### config.mk
export PLATFORM = ihp-sg13g2
export DESIGN_NAME = angle_range_reducer
export DESIGN_NICKNAME = d
export VERILOG_FILES = /design/src/rtl/angle_range_reducer.sv
export SDC_FILE = /design/constraint.sdc
export NUM_CORES = 1
export LEC_CHECK = 0
export ABC_AREA = 1
export BUFFER_PORTS_ARGS = -buffer_cell sg13g2_buf_2
export CORE_MARGIN = 17
export CORE_UTILIZATION = 54
export CTS_BUF_LIST = sg13g2_buf_16
export DETAILED_ROUTE_END_ITERATION = 16
export PLACE_DENSITY = 0.8
export SLEW_MARGIN = 20
export SYNTH_ARGS = -nofsm -noshare
export SYNTH_HDL_FRONTEND = slang
export SYNTH_SLANG_ARGS = --single-unit
### constraint.sdc
create_clock -name clk -period 1.55 [get_ports clk]
set_clock_uncertainty 0.05 [all_clocks]
set_input_delay 0.0775 -clock clk [delete_from_list [all_inputs] [get_ports clk]]
set_output_delay 0.0775 -clock clk [all_outputs]
set_load 0.01 [all_outputs]
### src/rtl/angle_range_reducer.sv
// Purpose : reduces an integer angle (degrees) mod 360 and folds it into 0..90 plus a 2-bit quadrant for the trig LUTs.
// Latency : ITER+1 edges from acceptance to out_valid (ITER+2 with ANGLE_SIGNED_EN defined).
// Backpr. : in_ready is high only when idle; in_valid is ignored while busy; the output pulse is not held.
//
// Ports:
//   clk        rising-edge clock
//   reset_n    synchronous reset, ACTIVE-HIGH despite the name (1 at an edge clears the block)
//   in_valid   angle_in is valid; accepted when in_ready is also high
//   in_ready   block is idle (forced low while reset_n is asserted)
//   angle_in   angle in degrees (unsigned, or two's complement with ANGLE_SIGNED_EN)
//   out_valid  one-cycle pulse, drives the LUT enable
//   angle_out  folded angle 0..90, held until the next result
//   quadrant   0..3 LUT quadrant code, held until the next result
//
// Optional feature macro: ANGLE_SIGNED_EN (signed input, adds a NEG_FIX cycle).

module angle_range_reducer #(
  parameter int DATA_WIDTH = 16,
  parameter int ITER       = 8
) (
  input  logic                  clk,
  input  logic                  reset_n,
  input  logic                  in_valid,
  output logic                  in_ready,
  input  logic [DATA_WIDTH-1:0] angle_in,
  output logic                  out_valid,
  output logic [DATA_WIDTH-1:0] angle_out,
  output logic [1:0]            quadrant
);

  // Remainder is wide enough to hold 360 shifted by the largest step.
  localparam int RW = DATA_WIDTH + 9;
  localparam int KW = (ITER > 1) ? $clog2(ITER) : 1;
  localparam logic [RW-1:0] MOD = RW'(360);

  typedef enum logic [1:0] {
    IDLE    = 2'd0,
    REDUCE  = 2'd1,
    FOLD    = 2'd2
`ifdef ANGLE_SIGNED_EN
    ,
    NEG_FIX = 2'd3
`endif
  } state_t;

  state_t                  state_q, state_d;
  logic [RW-1:0]           r_q, r_d;
  logic [KW-1:0]           k_q, k_d;
  logic                    out_valid_q, out_valid_d;
  logic [DATA_WIDTH-1:0]   angle_out_q, angle_out_d;
  logic [1:0]              quadrant_q, quadrant_d;
`ifdef ANGLE_SIGNED_EN
  logic                    neg_q, neg_d;
  logic [DATA_WIDTH-1:0]   mag;
`endif

  logic [RW-1:0]           sub;
  logic [8:0]              r9;
  logic [8:0]              fold_ang;
  logic [1:0]              fold_q;

  assign in_ready  = (state_q == IDLE) && !reset_n;
  assign out_valid = out_valid_q;
  assign angle_out = angle_out_q;
  assign quadrant  = quadrant_q;

  // Restoring step divisor for the current iteration.
  assign sub = MOD << k_q;

  // Once reduction finishes r < 360, so the low 9 bits carry the whole value.
  assign r9 = r_q[8:0];

  always_comb begin
    fold_ang = r9;
    fold_q   = 2'd0;
    if (r9 < 9'd90) begin
      fold_ang = r9;
      fold_q   = 2'd0;
    end else if (r9 < 9'd180) begin
      fold_ang = 9'd180 - r9;
      fold_q   = 2'd1;
    end else if (r9 < 9'd270) begin
      fold_ang = r9 - 9'd180;
      fold_q   = 2'd2;
    end else begin
      fold_ang = 9'd360 - r9;
      fold_q   = 2'd3;
    end
  end

  always_comb begin
    state_d     = state_q;
    r_d         = r_q;
    k_d         = k_q;
    out_valid_d = 1'b0;
    angle_out_d = angle_out_q;
    quadrant_d  = quadrant_q;
`ifdef ANGLE_SIGNED_EN
    neg_d       = neg_q;
    // Magnitude of a negative input; the most negative value still fits unsigned.
    mag         = angle_in[DATA_WIDTH-1] ? (DATA_WIDTH'(0) - angle_in) : angle_in;
`endif

    case (state_q)
      IDLE: begin
        if (in_valid && in_ready) begin
`ifdef ANGLE_SIGNED_EN
          neg_d = angle_in[DATA_WIDTH-1];
          r_d   = RW'(mag);
`else
          r_d   = RW'(angle_in);
`endif
          k_d     = KW'(ITER - 1);
          state_d = REDUCE;
        end
      end

      REDUCE: begin
        if (r_q >= sub) begin
          r_d = r_q - sub;
        end
        if (k_q == '0) begin
`ifdef ANGLE_SIGNED_EN
          state_d = NEG_FIX;
`else
          state_d = FOLD;
`endif
        end else begin
          k_d = k_q - KW'(1);
        end
      end

`ifdef ANGLE_SIGNED_EN
      // Convert the magnitude remainder into a true modulo for negative inputs.
      NEG_FIX: begin
        if (neg_q && (r_q != '0)) begin
          r_d = MOD - r_q;
        end
        state_d = FOLD;
      end
`endif

      FOLD: begin
        out_valid_d = 1'b1;
        angle_out_d = DATA_WIDTH'(fold_ang);
        quadrant_d  = fold_q;
        state_d     = IDLE;
      end

      default: begin
        state_d = IDLE;
      end
    endcase
  end

  always_ff @(posedge clk) begin
    if (reset_n) begin
      state_q     <= IDLE;
      r_q         <= '0;
      k_q         <= '0;
      out_valid_q <= 1'b0;
      angle_out_q <= '0;
      quadrant_q  <= 2'd0;
`ifdef ANGLE_SIGNED_EN
      neg_q       <= 1'b0;
`endif
    end else begin
      state_q     <= state_d;
      r_q         <= r_d;
      k_q         <= k_d;
      out_valid_q <= out_valid_d;
      angle_out_q <= angle_out_d;
      quadrant_q  <= quadrant_d;
`ifdef ANGLE_SIGNED_EN
      neg_q       <= neg_d;
`endif
    end
  end

endmodule

# Word-level counts from Yosys, hierarchy flattened
# Index checks and enable logic that the tools add are counted.
[op_classes]
n_addsub = 5
order_cmp = 4
n_eq_ne = 6
shift = 1
muxes = 16
n_reduce_logical = 9
[ops]
columns = ["op", "n"]
rows = [
  ["$mux W25", 2],
  ["$pmux W25 S2", 1],
  ["$mux W9", 3],
  ["$ge A25 B25 Y1", 1],
  ["$shl A9 B3 Y25 const A", 1],
  ["$sub A25 B25 Y25", 1],
  ["$lt A9 B7 Y1 const B", 1],
  ["$lt A9 B8 Y1 const B", 1],
  ["$lt A9 B9 Y1 const B", 1],
  ["$sub A8 B9 Y9 const A", 1],
  ["$sub A9 B8 Y9 const B", 1],
  ["$sub A9 B9 Y9 const A", 1],
  ["$mux W2", 4],
  ["$mux W3", 2],
  ["$ne A2 B2 Y1 const B", 3],
  ["$pmux W3 S2", 1],
  ["$reduce_and A3 Y1", 2],
  ["$pmux W2 S2", 1],
  ["$logic_not A3 Y1", 1],
  ["$sub A3 B1 Y3 const B", 1],
  ["$eq A2 B1 Y1 const B", 1],
  ["$eq A2 B2 Y1 const B", 1],
  ["$logic_and A1 B1 Y1", 2],
  ["$logic_not A2 Y1", 1],
  ["other kinds (5)", 6],
]
[word_totals]
reg_bits = 42
input_bits = 19
elab_cells = 47

# Longest topological paths before layout
# Gate-level depths: netlist (run 1).
[logic_depth]
depth_word = 5
mapped_depth = 21

# Worst setup path after synthesis (run 1)
# Ideal clock, no wire load.
[synth_timing]
path_type = "register -> register"
startpoint = "register k_q[2]"
endpoint = "register r_q[4]"
setup_time_ps = 125
arrival_time_ps = 1554
t_required_ps = 1375
setup_slack_ps = -179
path_stages_with_launch = 20
path_buffers = 1
synth_period_minus_slack_ps = 1729
cell_sequence = "dfrbpq_1 inv_2 nand3_1 nand2_1 nand2_1 nand3_1 nand2_1 nand4_1 nand2_1 nand2_1 nand2_1 nand3_1 nand2_2 nand3_1 nand3_1 nand2_2 nand2_2 buf_8 nor2_1 nor3_2"
[synth_via]
elab_chain_len = 4
[synth_rtl]
columns = ["element", "line_no", "rtl"]
rows = [
  ["from (decl)", "48", "logic [KW-1:0] k_q, k_d;"],
  ["from (signal assigned)", "170", "k_q <= k_d;"],
  ["$shl A9 B3 Y25 *", "68", "assign sub = MOD << k_q;"],
  ["$sub A25 B25 Y25 / $ge A25 B25 Y1 (equally long branches)", "120, 119", ""],
  ["$mux W25 / $ne A2 B2 Y1 (equally long branches)", "n/a", ""],
  ["$pmux W25 S2 / $reduce_and A3 Y1 (equally long branches)", "n/a", ""],
  ["to (signal assigned)", "169", "r_q <= r_d;"],
  ["to (decl)", "47", "logic [RW-1:0] r_q, r_d;"],
]
# Mark *: on every way between the ends. The rest lies on a longest branch, timed or not. The select of a mux whose other input is x is not followed.
# A chain may end at the register's enable or synchronous reset.

# Worst setup path in the final report (run 1)
[layout_timing]
startpoint = "register k_q[0]"
endpoint = "register r_q[5]"
# The elaborated chain is that of the path after synthesis.

==> results.cfg, run 1 <==
[global_route]
grt_first_pass_wirelength_um = 24900
grt-ovfl-total = 0
grt_antenna_before_repair = 0
largest_net_degree_at_the_start_of_global_routing = 9
grt_use_total_pct = 12.4
first_global_vias = 3795

[clocking]
worst_skew_pair.late_latency_ns = 0.16
tritoncts = done
clock_sink_count = 42
cts-htree-levels = 3
max-clock-path-buffers = 2
clkSlewWorstSetupHoldPaths_ns = 0.02
master_cell_of_the_clock_root_buffer = sg13g2_buf_16
cts_bufs_inserted = 9

[detailed_routing]
detail-route-antenna-nets = 0
wl_per_cell_um = 25.9
wirelength_um = 18700
routed-wl-metal3_um = 6780
wl_metal4_um = 3650
via_count = 4651
routedLengthmetal2_um = 8190
drt_pass1_iterations = 5
detail_route.vias_per_cell = 6.45
dr.first_iter.drc_count = 618
drt_drc_violations_left = 0

[place]
placement.cell_area_um2 = 6970
place.detailed.instances = 631
dp.final_hpwl_um = 9470
io_buffer_count = 31
routabilityCongestion = 0.456
place_worst_setup_slack_ns = -0.455

[cells_and_area]
design.final.nets = 736
ff_latch_area_um2 = 2060
final_util_pct = 84.7
area_delta_synth_final_pct = 52.9
drive_above_1_share_pct = 19.0
post_route_standard_cell_area_excluding_fillers_um2 = 8310
final_cells = 721
layout_commonest_cell = sg13g2_buf_1
num-fill-cells = 310
multi_input_area_um2 = 3170
top_library_cells_by_usage_in_the_layout_fill_and_taps_aside = sg13g2_buf_1, sg13g2_nand2_1, sg13g2_inv_1, sg13g2_a21oi_1, sg13g2_tiehi
diode_insertion_count_for_antenna_repair = 0

[timing]
setup_viol_count_final = 24
timing_hold_violations_final = 0
final.min_clock_period_ns = 2.23
max_fanout_violation_count = 0
setup_total_negative_slack_ns = -14.02
timing_max_transition_violations_final = 0
layout_worst_path_cycle_share_pct = 144
fmax_mhz = 449
grt_setup_unrepaired = true
setup_ws_post_layout_ns = -0.678
relSlewSlack_pct = 89.3
max_slew.worst_pin.slew_ns = 0.267

[floorplan]
io_pins = 39
rows = 26
taps = 0
vertical_extent_of_the_die_um = 134
core_area_um2 = 9810
dieWidth_um = 134
floorplan.initialDensity_pct = 55.4
fp.dieArea_um2 = 18000

[run_status]
failing_checks = setup timing
outcome = finished with violations

[worst_setup_path]
start_kind = flip-flop
timing.critical_path.fanout_max = 7
timing.critical_path.required_ns = 1.53
path_class = reg2reg
worst_setup_path_end_kind = flip-flop
crit_arrival_ns = 2.21

[synth]
yosys_warnings = 1
synth_cells = 440
mappedNetlistArea_um2 = 5440
synth_ff_type = sg13g2_dfrbpq_1
synth.ff_latch_count = 42
ys_seq_area_share_pct = 37.9
yosys.cell_types.count = 30
avgSynthCellArea_um2 = 12.4

[power]
p_comb_share_pct = 35.8
vdd.ir_drop.worst_uv = 5220
static-leakage-power_nw = 174
power.net_switching_mw = 1.37
cell_internal_pwr_mw = 3.11
power_per_cell_area_nw_per_um2 = 540
power_switching_share_pct = 30.6
pwr-share-clk_pct = 27.7
sequential_power_share_pct = 36.5

[flow_run]
max-cap-violations = 0

[worst_hold_path]
timing.hold.worst.class = in2reg
==> power groups by stage <==
stage,clock [mW],combinational (mW),sequential [mW]
4_1_cts,1.24,1.26,1.63
2_1_floorplan,0,0.650,1.64
3_3_place_gp,0,1.04,1.63
3_5_place_dp,0,1.07,1.64
6_report,1.24,1.61,1.64
5_1_grt,1.29,1.72,1.64
==> stage by stage <==
step                power (mW)  hold slack [ns]
finish                    4.49           0.0613
global route              4.66           0.0573
CTS                       4.13           0.0284
detailed placement        2.71            0.207
global placement          2.67            0.210
floorplan                 2.29            0.150
==> timing repair <==
action | in CTS | in global routing
setup buffers | 55 | 28
hold endpoints to repair | 0 | 0
endpoints found under the setup margin | 23 | 25
hold buffers | 0 | 0
pin swaps | 7 | 22
gates resized for setup | 17 | 49
==> final timing paths <==
| kind | to | start | cells past startpoint | slack [ns] |
|---|---|---|---|---|
| max | r_q[5]$_SDFFE_PP0P_ | k_q[0]$_SDFFE_PP0P_ | 15 | -0.68 |
| min reg2reg | angle_out[7]$_SDFFE_PP0P_ | angle_out[7]$_SDFFE_PP0P_ | 2 | 0.27 |
| max reg2reg | r_q[5]$_SDFFE_PP0P_ | k_q[0]$_SDFFE_PP0P_ | 15 | -0.68 |
| min | r_q[24]$_SDFFE_PP0P_ | reset_n | 2 | 0.06 |
==> cell usage after synthesis, types with 4 or more instances <==
master / n / share of area (%)
sg13g2_a21o_1: 4 / 0.93
sg13g2_a21oi_1: 61 / 10
sg13g2_a22oi_1: 5 / 1.0
sg13g2_buf_1: 14 / 1.9
sg13g2_dfrbpq_1: 42 / 38
sg13g2_inv_1: 45 / 4.5
sg13g2_nand2_1: 80 / 11
sg13g2_nand2_2: 8 / 1.6
sg13g2_nand2b_1: 4 / 0.67
sg13g2_nand3_1: 27 / 4.5
sg13g2_nand4_1: 5 / 1.0
sg13g2_nor2_1: 44 / 5.9
sg13g2_nor2b_1: 14 / 2.3
sg13g2_nor3_1: 16 / 2.7
sg13g2_o21ai_1: 35 / 5.8
sg13g2_xnor2_1: 10 / 2.7
==> worst max-delay path, stage by stage, from the launching register on <==
cell	delay, ns
sg13g2_dfrbpq_2	0.25
sg13g2_nand2_2	0.13
sg13g2_o21ai_1	0.14
sg13g2_inv_1	0.08
sg13g2_nor3_1	0.10
sg13g2_inv_1	0.07
sg13g2_nor3_1	0.23
sg13g2_inv_1	0.15
sg13g2_nor3_1	0.17
sg13g2_nand3_1	0.17
sg13g2_nand2_2	0.07
sg13g2_nand2_2	0.12
sg13g2_buf_8	0.13
sg13g2_buf_8	0.08
sg13g2_o21ai_1	0.11
sg13g2_a21oi_1	0.06
==> state kept, by name, summed over array words and instances, names as in the netlist <==
name and cells:
state_q 2, r_q 25, quadrant 2, k_q 3
out_valid 1, angle_out 9
==> metal layers <==
| metal | vias to the layer above | global-route usage, % | part of all wire (%) |
|---|---|---|---|
| Metal5 | - | 0 | 0.31 |
| Metal1 | 2002 | - | - |
| Metal3 | 531 | 15.0 | 36 |
| Metal4 | 12 | 2.36 | 20 |
| Metal2 | 2106 | 34.9 | 44 |
==> kinds of logic (layout without fill, tap and decap cells) <==
family / Yosys count / after routing / share of synthesized area, %
flops: 42 / 42 / 37.9
buf+inv: 66 / 300 / 8.01
other cells: 2 / 49 / 0.267
compound gates: 108 / 108 / 18.8
xor+xnor: 11 / 11 / 2.94
simple gates: 211 / 211 / 32.2
==> area by class of cell <==
| type | count | area share, % |
|---|---|---|
| Multi-Input combinational cell | 330 | 38.1 |
| Tie cell | 49 | 4.28 |
| Inverter | 49 | 3.58 |
| Timing Repair Buffer | 236 | 23.9 |
| Clock inverter | 6 | 0.393 |
| Sequential cell | 42 | 24.8 |
| Clock buffer | 9 | 4.91 |
No activity file was read; power rests on OpenSTA's default activity.
==> inputs of run 2 (changes only) <==
==> constraint.sdc (replaced) <==
create_clock -name clk -period 1.55 [get_ports clk]
set_clock_uncertainty 0.05 [all_clocks]
set_input_delay 0.0775 -clock clk [delete_from_list [all_inputs] [get_ports clk]]
set_output_delay 0.0775 -clock clk [all_outputs]
set_load 0.005 [all_outputs]
==> results.cfg, run 2 (synthesis gave the netlist of run 1 again) <==
[cells_and_area]
registers.top_by_ff_count = r_q
design.final.nets = 723
ff_latch_area_um2 = 2060
largest_reg_flops = 25
area_delta_synth_final_pct = 51.7
layout_commonest_cell = sg13g2_buf_1
diode_insertion_count_for_antenna_repair = 0
top_library_cells_by_usage_in_the_layout_fill_and_taps_aside = sg13g2_buf_1, sg13g2_a21oi_1, sg13g2_nand2_1, sg13g2_inv_1
drive_above_1_share_pct = 19.6
num-fill-cells = 319
post_route_standard_cell_area_excluding_fillers_um2 = 8250
multi_input_area_um2 = 3160

[timing]
grt_setup_unrepaired = true
final.min_clock_period_ns = 2.26
setup_viol_count_final = 22
relSlewSlack_pct = 90.9
fmax_mhz = 442
timing_hold_violations_final = 0
max_slew.worst_pin.slew_ns = 0.229
timing_max_transition_violations_final = 0
max_fanout_violation_count = 0
setup_total_negative_slack_ns = -14.84
setup_ws_post_layout_ns = -0.713
layout_worst_path_cycle_share_pct = 146

[power]
power_per_cell_area_nw_per_um2 = 539
finalPower_mw = 4.45
vdd.ir_drop.worst_uv = 6210
static-leakage-power_nw = 176

[floorplan]
taps = 0
vertical_extent_of_the_die_um = 134
floorplan.initialDensity_pct = 55.4
rows = 26
fp.dieArea_um2 = 18000
dieWidth_um = 134
core_area_um2 = 9810
io_pins = 39

[global_route]
grt_antenna_before_repair = 0
grt_first_pass_wirelength_um = 25000
grt-ovfl-total = 0
largest_net_degree_at_the_start_of_global_routing = 9
first_global_vias = 3924
grt_use_total_pct = 12.3

[clocking]
holdBufCountCts = 0
master_cell_of_the_clock_root_buffer = sg13g2_buf_16
clock_sink_count = 42
clkSlewWorstSetupHoldPaths_ns = 0.02
cts_bufs_inserted = 9
tritoncts = done
worst_skew_pair.late_latency_ns = 0.16
cts-htree-levels = 3
max-clock-path-buffers = 2

[flow_run]
max-cap-violations = 0

[detailed_routing]
detail-route-antenna-nets = 0
dr.first_iter.drc_count = 641
wl_per_cell_um = 25.6
wirelength_um = 18100
drt_pass1_iterations = 5
drt_drc_violations_left = 0
via_count = 4533
detail_route.vias_per_cell = 6.40

[run_status]
outcome = finished with violations
failing_checks = setup timing

[worst_setup_path]
timing.critical_path.required_ns = 1.54
worst_setup_path_end_kind = flip-flop
start_kind = flip-flop
crit_arrival_ns = 2.25
timing.critical_path.fanout_max = 8
path_class = reg2reg

[worst_hold_path]
timing.hold.worst.class = in2reg

[place]
placement.cell_area_um2 = 6980
dp.final_hpwl_um = 9640
routabilityCongestion = 0.473
io_buffer_count = 31
## run 2: power by group
group / internal [mW] / total, mW / switching [mW]
Sequential: 1.58 / 1.63 / 0.0514
Combinational: 0.669 / 1.57 / 0.899
Clock: 0.855 / 1.24 / 0.389
Total: 3.11 / 4.45 / 1.34
## run 2: path summary, 6_finish.rpt
check                                    to  depth (start not counted)                       from  slack (ns)
hold reg to reg   angle_out[7]$_SDFFE_PP0P_                          2  angle_out[7]$_SDFFE_PP0P_        0.25
hold / removal    angle_out[7]$_SDFFE_PP0P_                          2                    reset_n        0.05
setup reg to reg        r_q[8]$_SDFFE_PP0P_                         19        k_q[0]$_SDFFE_PP0P_       -0.71
setup / recovery        r_q[8]$_SDFFE_PP0P_                         19        k_q[0]$_SDFFE_PP0P_       -0.71
## run 2: cell type report
class / instances / share of cell area [%]
clock buffer: 9 / 4.95
clock inverter: 6 / 0.396
inverter: 49 / 3.63
multi-input combinational: 330 / 38.3
sequential: 42 / 25.0
tie: 49 / 4.31
timing repair buffer: 223 / 23.4
## run 2: layer usage
layer	wire [um]	track usage (%)	vias up
Metal3	6210	14.8	522
Metal5	38	0	-
Metal2	8220	34.1	2013
Metal1	-	-	1982
Metal4	3670	2.96	16
## run 2: per-stage QoR
stage	utilization, %	cells	hold slack, ns	setup slack [ns]
6_report	84.0	708	0.0480	-0.713
5_1_grt	84.0	708	0.0532	-0.879
4_1_cts	81.1	699	0.0269	-0.295
3_5_place_dp	71.2	634	0.208	-0.422
3_3_place_gp	71.2	634	0.210	-0.306
2_1_floorplan	-	487	0.150	-0.168
## run 2: timing repair
item                       4_1_cts  5_1_grt
cloned                           0        0
setup buffers                   63       16
gates resized for setup         33       39
pin swaps                       13       19
setup endpoints to repair       22       25
## run 2: critical path: stages (launching register included)
cell and delay (ns):
sg13g2_dfrbpq_2 0.23, sg13g2_nor2_2 0.16, sg13g2_nor2_2 0.09, sg13g2_nor2_2 0.09, sg13g2_nand3_1 0.12, sg13g2_nand2_2 0.07, sg13g2_nand4_1 0.16, sg13g2_nand2_1 0.13
sg13g2_nand2_2 0.07, sg13g2_nand2_2 0.05, sg13g2_nand3_1 0.12, sg13g2_nand2_2 0.07, sg13g2_nand3_1 0.10, sg13g2_nand3_1 0.10, sg13g2_nand2_2 0.07, sg13g2_nand2_2 0.09
sg13g2_buf_8 0.12, sg13g2_buf_16 0.07, sg13g2_o21ai_1 0.07, sg13g2_a21oi_1 0.09
==> inputs of run 3 (changes only) <==
--- a/config.mk
+++ b/config.mk
@@ -8,10 +8,10 @@
 export ABC_AREA = 1
 export BUFFER_PORTS_ARGS = -buffer_cell sg13g2_buf_2
 export CORE_MARGIN = 17
-export CORE_UTILIZATION = 54
+export CORE_UTILIZATION = 64
 export CTS_BUF_LIST = sg13g2_buf_16
 export DETAILED_ROUTE_END_ITERATION = 16
-export PLACE_DENSITY = 0.8
+export PLACE_DENSITY = 0.89
 export SLEW_MARGIN = 20
 export SYNTH_ARGS = -nofsm -noshare
 export SYNTH_HDL_FRONTEND = slang
==> constraint.sdc (replaced) <==
create_clock -name clk -period 2.75 [get_ports clk]
set_clock_uncertainty 0.05 [all_clocks]
set_input_delay 0.1375 -clock clk [delete_from_list [all_inputs] [get_ports clk]]
set_output_delay 0.1375 -clock clk [all_outputs]
set_load 0.005 [all_outputs]
==> results.cfg, run 3 (synthesis gave the netlist of run 1 again) <==
[power]
power_switching_share_pct = 25.6
cell_internal_pwr_mw = 1.54
p_comb_share_pct = 22.0
finalPower_mw = 2.07
sequential_power_share_pct = 44.8
vdd.ir_drop.worst_uv = 3310
power_per_cell_area_nw_per_um2 = 320
pwr-share-clk_pct = 33.2
power.net_switching_mw = 0.529
static-leakage-power_nw = 132

[clocking]
worst_skew_pair.late_latency_ns = 0.16
cts-htree-levels = 3
post-cts-setup-buffer-count = 0
holdBufCountCts = 0
tritoncts = done
master_cell_of_the_clock_root_buffer = sg13g2_buf_16
max-clock-path-buffers = 2
clock_sink_count = 42
post_cts.resized_instances = 0
clkSlewWorstSetupHoldPaths_ns = 0.02
cts_bufs_inserted = 9

[floorplan]
vertical_extent_of_the_die_um = 126
floorplan.initialDensity_pct = 68.2
fp.dieArea_um2 = 15900
taps = 0
rows = 23
dieWidth_um = 126
core_area_um2 = 7970
io_pins = 39

[timing]
setup_viol_count_final = 0
setup_ws_post_layout_ns = 0.421
max_slew.worst_pin.slew_ns = 0.250
timing_hold_violations_final = 0
fin_worst_hold_slack_ns = 0.123
layout_worst_path_cycle_share_pct = 84.7
fmax_mhz = 429
setup_total_negative_slack_ns = 0
grt_setup_unrepaired = false
relSlewSlack_pct = 90.0
final.min_clock_period_ns = 2.33
max_fanout_violation_count = 0
timing_max_transition_violations_final = 0

[flow_run]
max-cap-violations = 0

[global_route]
grt-ovfl-total = 0
grt_first_pass_wirelength_um = 17500
grt_use_total_pct = 9.67
largest_net_degree_at_the_start_of_global_routing = 9
grt_antenna_before_repair = 0
first_global_vias = 3000

[cells_and_area]
design.final.nets = 547
layout_commonest_cell = sg13g2_nand2_1
top_library_cells_by_usage_in_the_layout_fill_and_taps_aside = sg13g2_nand2_1, sg13g2_a21oi_1, sg13g2_inv_1, sg13g2_nor2_1
registers.top_by_ff_count = r_q
drive_above_1_share_pct = 10.9
largest_reg_flops = 25
diode_insertion_count_for_antenna_repair = 0
area_delta_synth_final_pct = 18.8

[worst_setup_path]
path_class = reg2reg
worst_setup_path_end_kind = flip-flop
crit_path_start = k_q[0]$_SDFFE_PP0P_
critical_path.reg2reg.endpoint = r_q[6]$_SDFFE_PP0P_
rrSetupSlack_ns = 0.42
timing.critical_path.required_ns = 2.74
crit_arrival_ns = 2.31
reg2reg_from = k_q[0]$_SDFFE_PP0P_
timing.critical_path.fanout_max = 8
start_kind = flip-flop
r2r.worst_path.cells = 21

[place]
io_buffer_count = 31
dp.final_hpwl_um = 8280
place_worst_setup_slack_ns = 0.455
routabilityCongestion = 0.467

[detailed_routing]
drt_pass1_iterations = 4
wirelength_um = 10500
via_count = 3106
wl_metal4_um = 772
wl_per_cell_um = 19.7
detail-route-antenna-nets = 0
dr.first_iter.drc_count = 247
routed-wl-metal3_um = 4170
drt_drc_violations_left = 0
routedLengthmetal2_um = 5520
detail_route.vias_per_cell = 5.84

[worst_hold_path]
timing.hold.worst.class = in2reg
timing.hold.worst_endpoint = r_q[1]$_SDFFE_PP0P_
min-delay-start = angle_in[1]
min_path_cells = 3

[run_status]
outcome = complete, no violations
## run 3: cell count changes in the layout (fill, tap and decap cells not counted), moves of 8 or more
cell | before | now
sg13g2_buf_1 | 170 | 16
sg13g2_nand2_1 | 48 | 80
sg13g2_nand2_2 | 40 | 8
sg13g2_buf_2 | 42 | 31
sg13g2_a21oi_1 | 53 | 61
sg13g2_a21oi_2 | 8 | 0
## run 3: cell type report
class / count / area (um^2)
Clock inverter: 6 / 32.7
Sequential cell: 42 / 2060
Timing Repair Buffer: 47 / 397
Fill cell: 355 / 1510
Multi-Input combinational cell: 330 / 2930
Inverter: 49 / 278
Clock buffer: 9 / 408
Tie cell: 49 / 356
## run 3: critical path, stage by stage, from the launching register on
cell and delay (ns):
sg13g2_dfrbpq_1 0.19, sg13g2_buf_1 0.17, sg13g2_nor2_2 0.10, sg13g2_inv_1 0.07
sg13g2_nor2_1 0.06, sg13g2_nor2_2 0.07, sg13g2_nand3_1 0.09, sg13g2_nand2_1 0.06
sg13g2_nand4_1 0.10, sg13g2_nand2_1 0.08, sg13g2_nand2_1 0.06, sg13g2_nand2_1 0.05
sg13g2_nand3_1 0.08, sg13g2_nand2_2 0.06, sg13g2_nand3_1 0.12, sg13g2_nand3_1 0.10
sg13g2_nand2_2 0.07, sg13g2_nand2_2 0.09, sg13g2_buf_1 0.16, sg13g2_buf_1 0.18
sg13g2_o21ai_1 0.09, sg13g2_a21oi_1 0.07
## run 3: how the worst max path moves through the flow
stage,to
finish,r_q[6]$_SDFFE_PP0P_
global route,r_q[6]$_SDFFE_PP0P_
global placement,r_q[6]$_SDFFE_PP0P_
CTS,r_q[6]$_SDFFE_PP0P_
detailed placement,r_q[6]$_SDFFE_PP0P_
floorplan,r_q[4]$_SDFFE_PP0P_
## run 3: per-layer routing
layer | track usage [%] | part of all wire, %
Metal3 | 13.7 | 40
Metal2 | 26.3 | 53
Metal4 | 0.239 | 7.4
Metal5 | 0 | 0.22
## run 3: metrics by stage
| stage | utilization [%] | area, um^2 | std cells |
|---|---|---|---|
| global placement | 75.5 | 6020 | 517 |
| CTS | 81.0 | 6460 | 532 |
| detailed placement | 75.5 | 6020 | 517 |
| floorplan | - | 5780 | 487 |
| finish | 81.0 | 6460 | 532 |
| global route | 81.0 | 6460 | 532 |
## run 3: power by group through the flow
stage	clock network, mW	logic [mW]	registers [mW]
4_1_cts	0.691	0.447	0.925
3_3_place_gp	0	0.431	0.930
5_1_grt	0.716	0.513	0.931
2_1_floorplan	0	0.361	0.920
3_5_place_dp	0	0.442	0.931
6_report	0.685	0.455	0.925
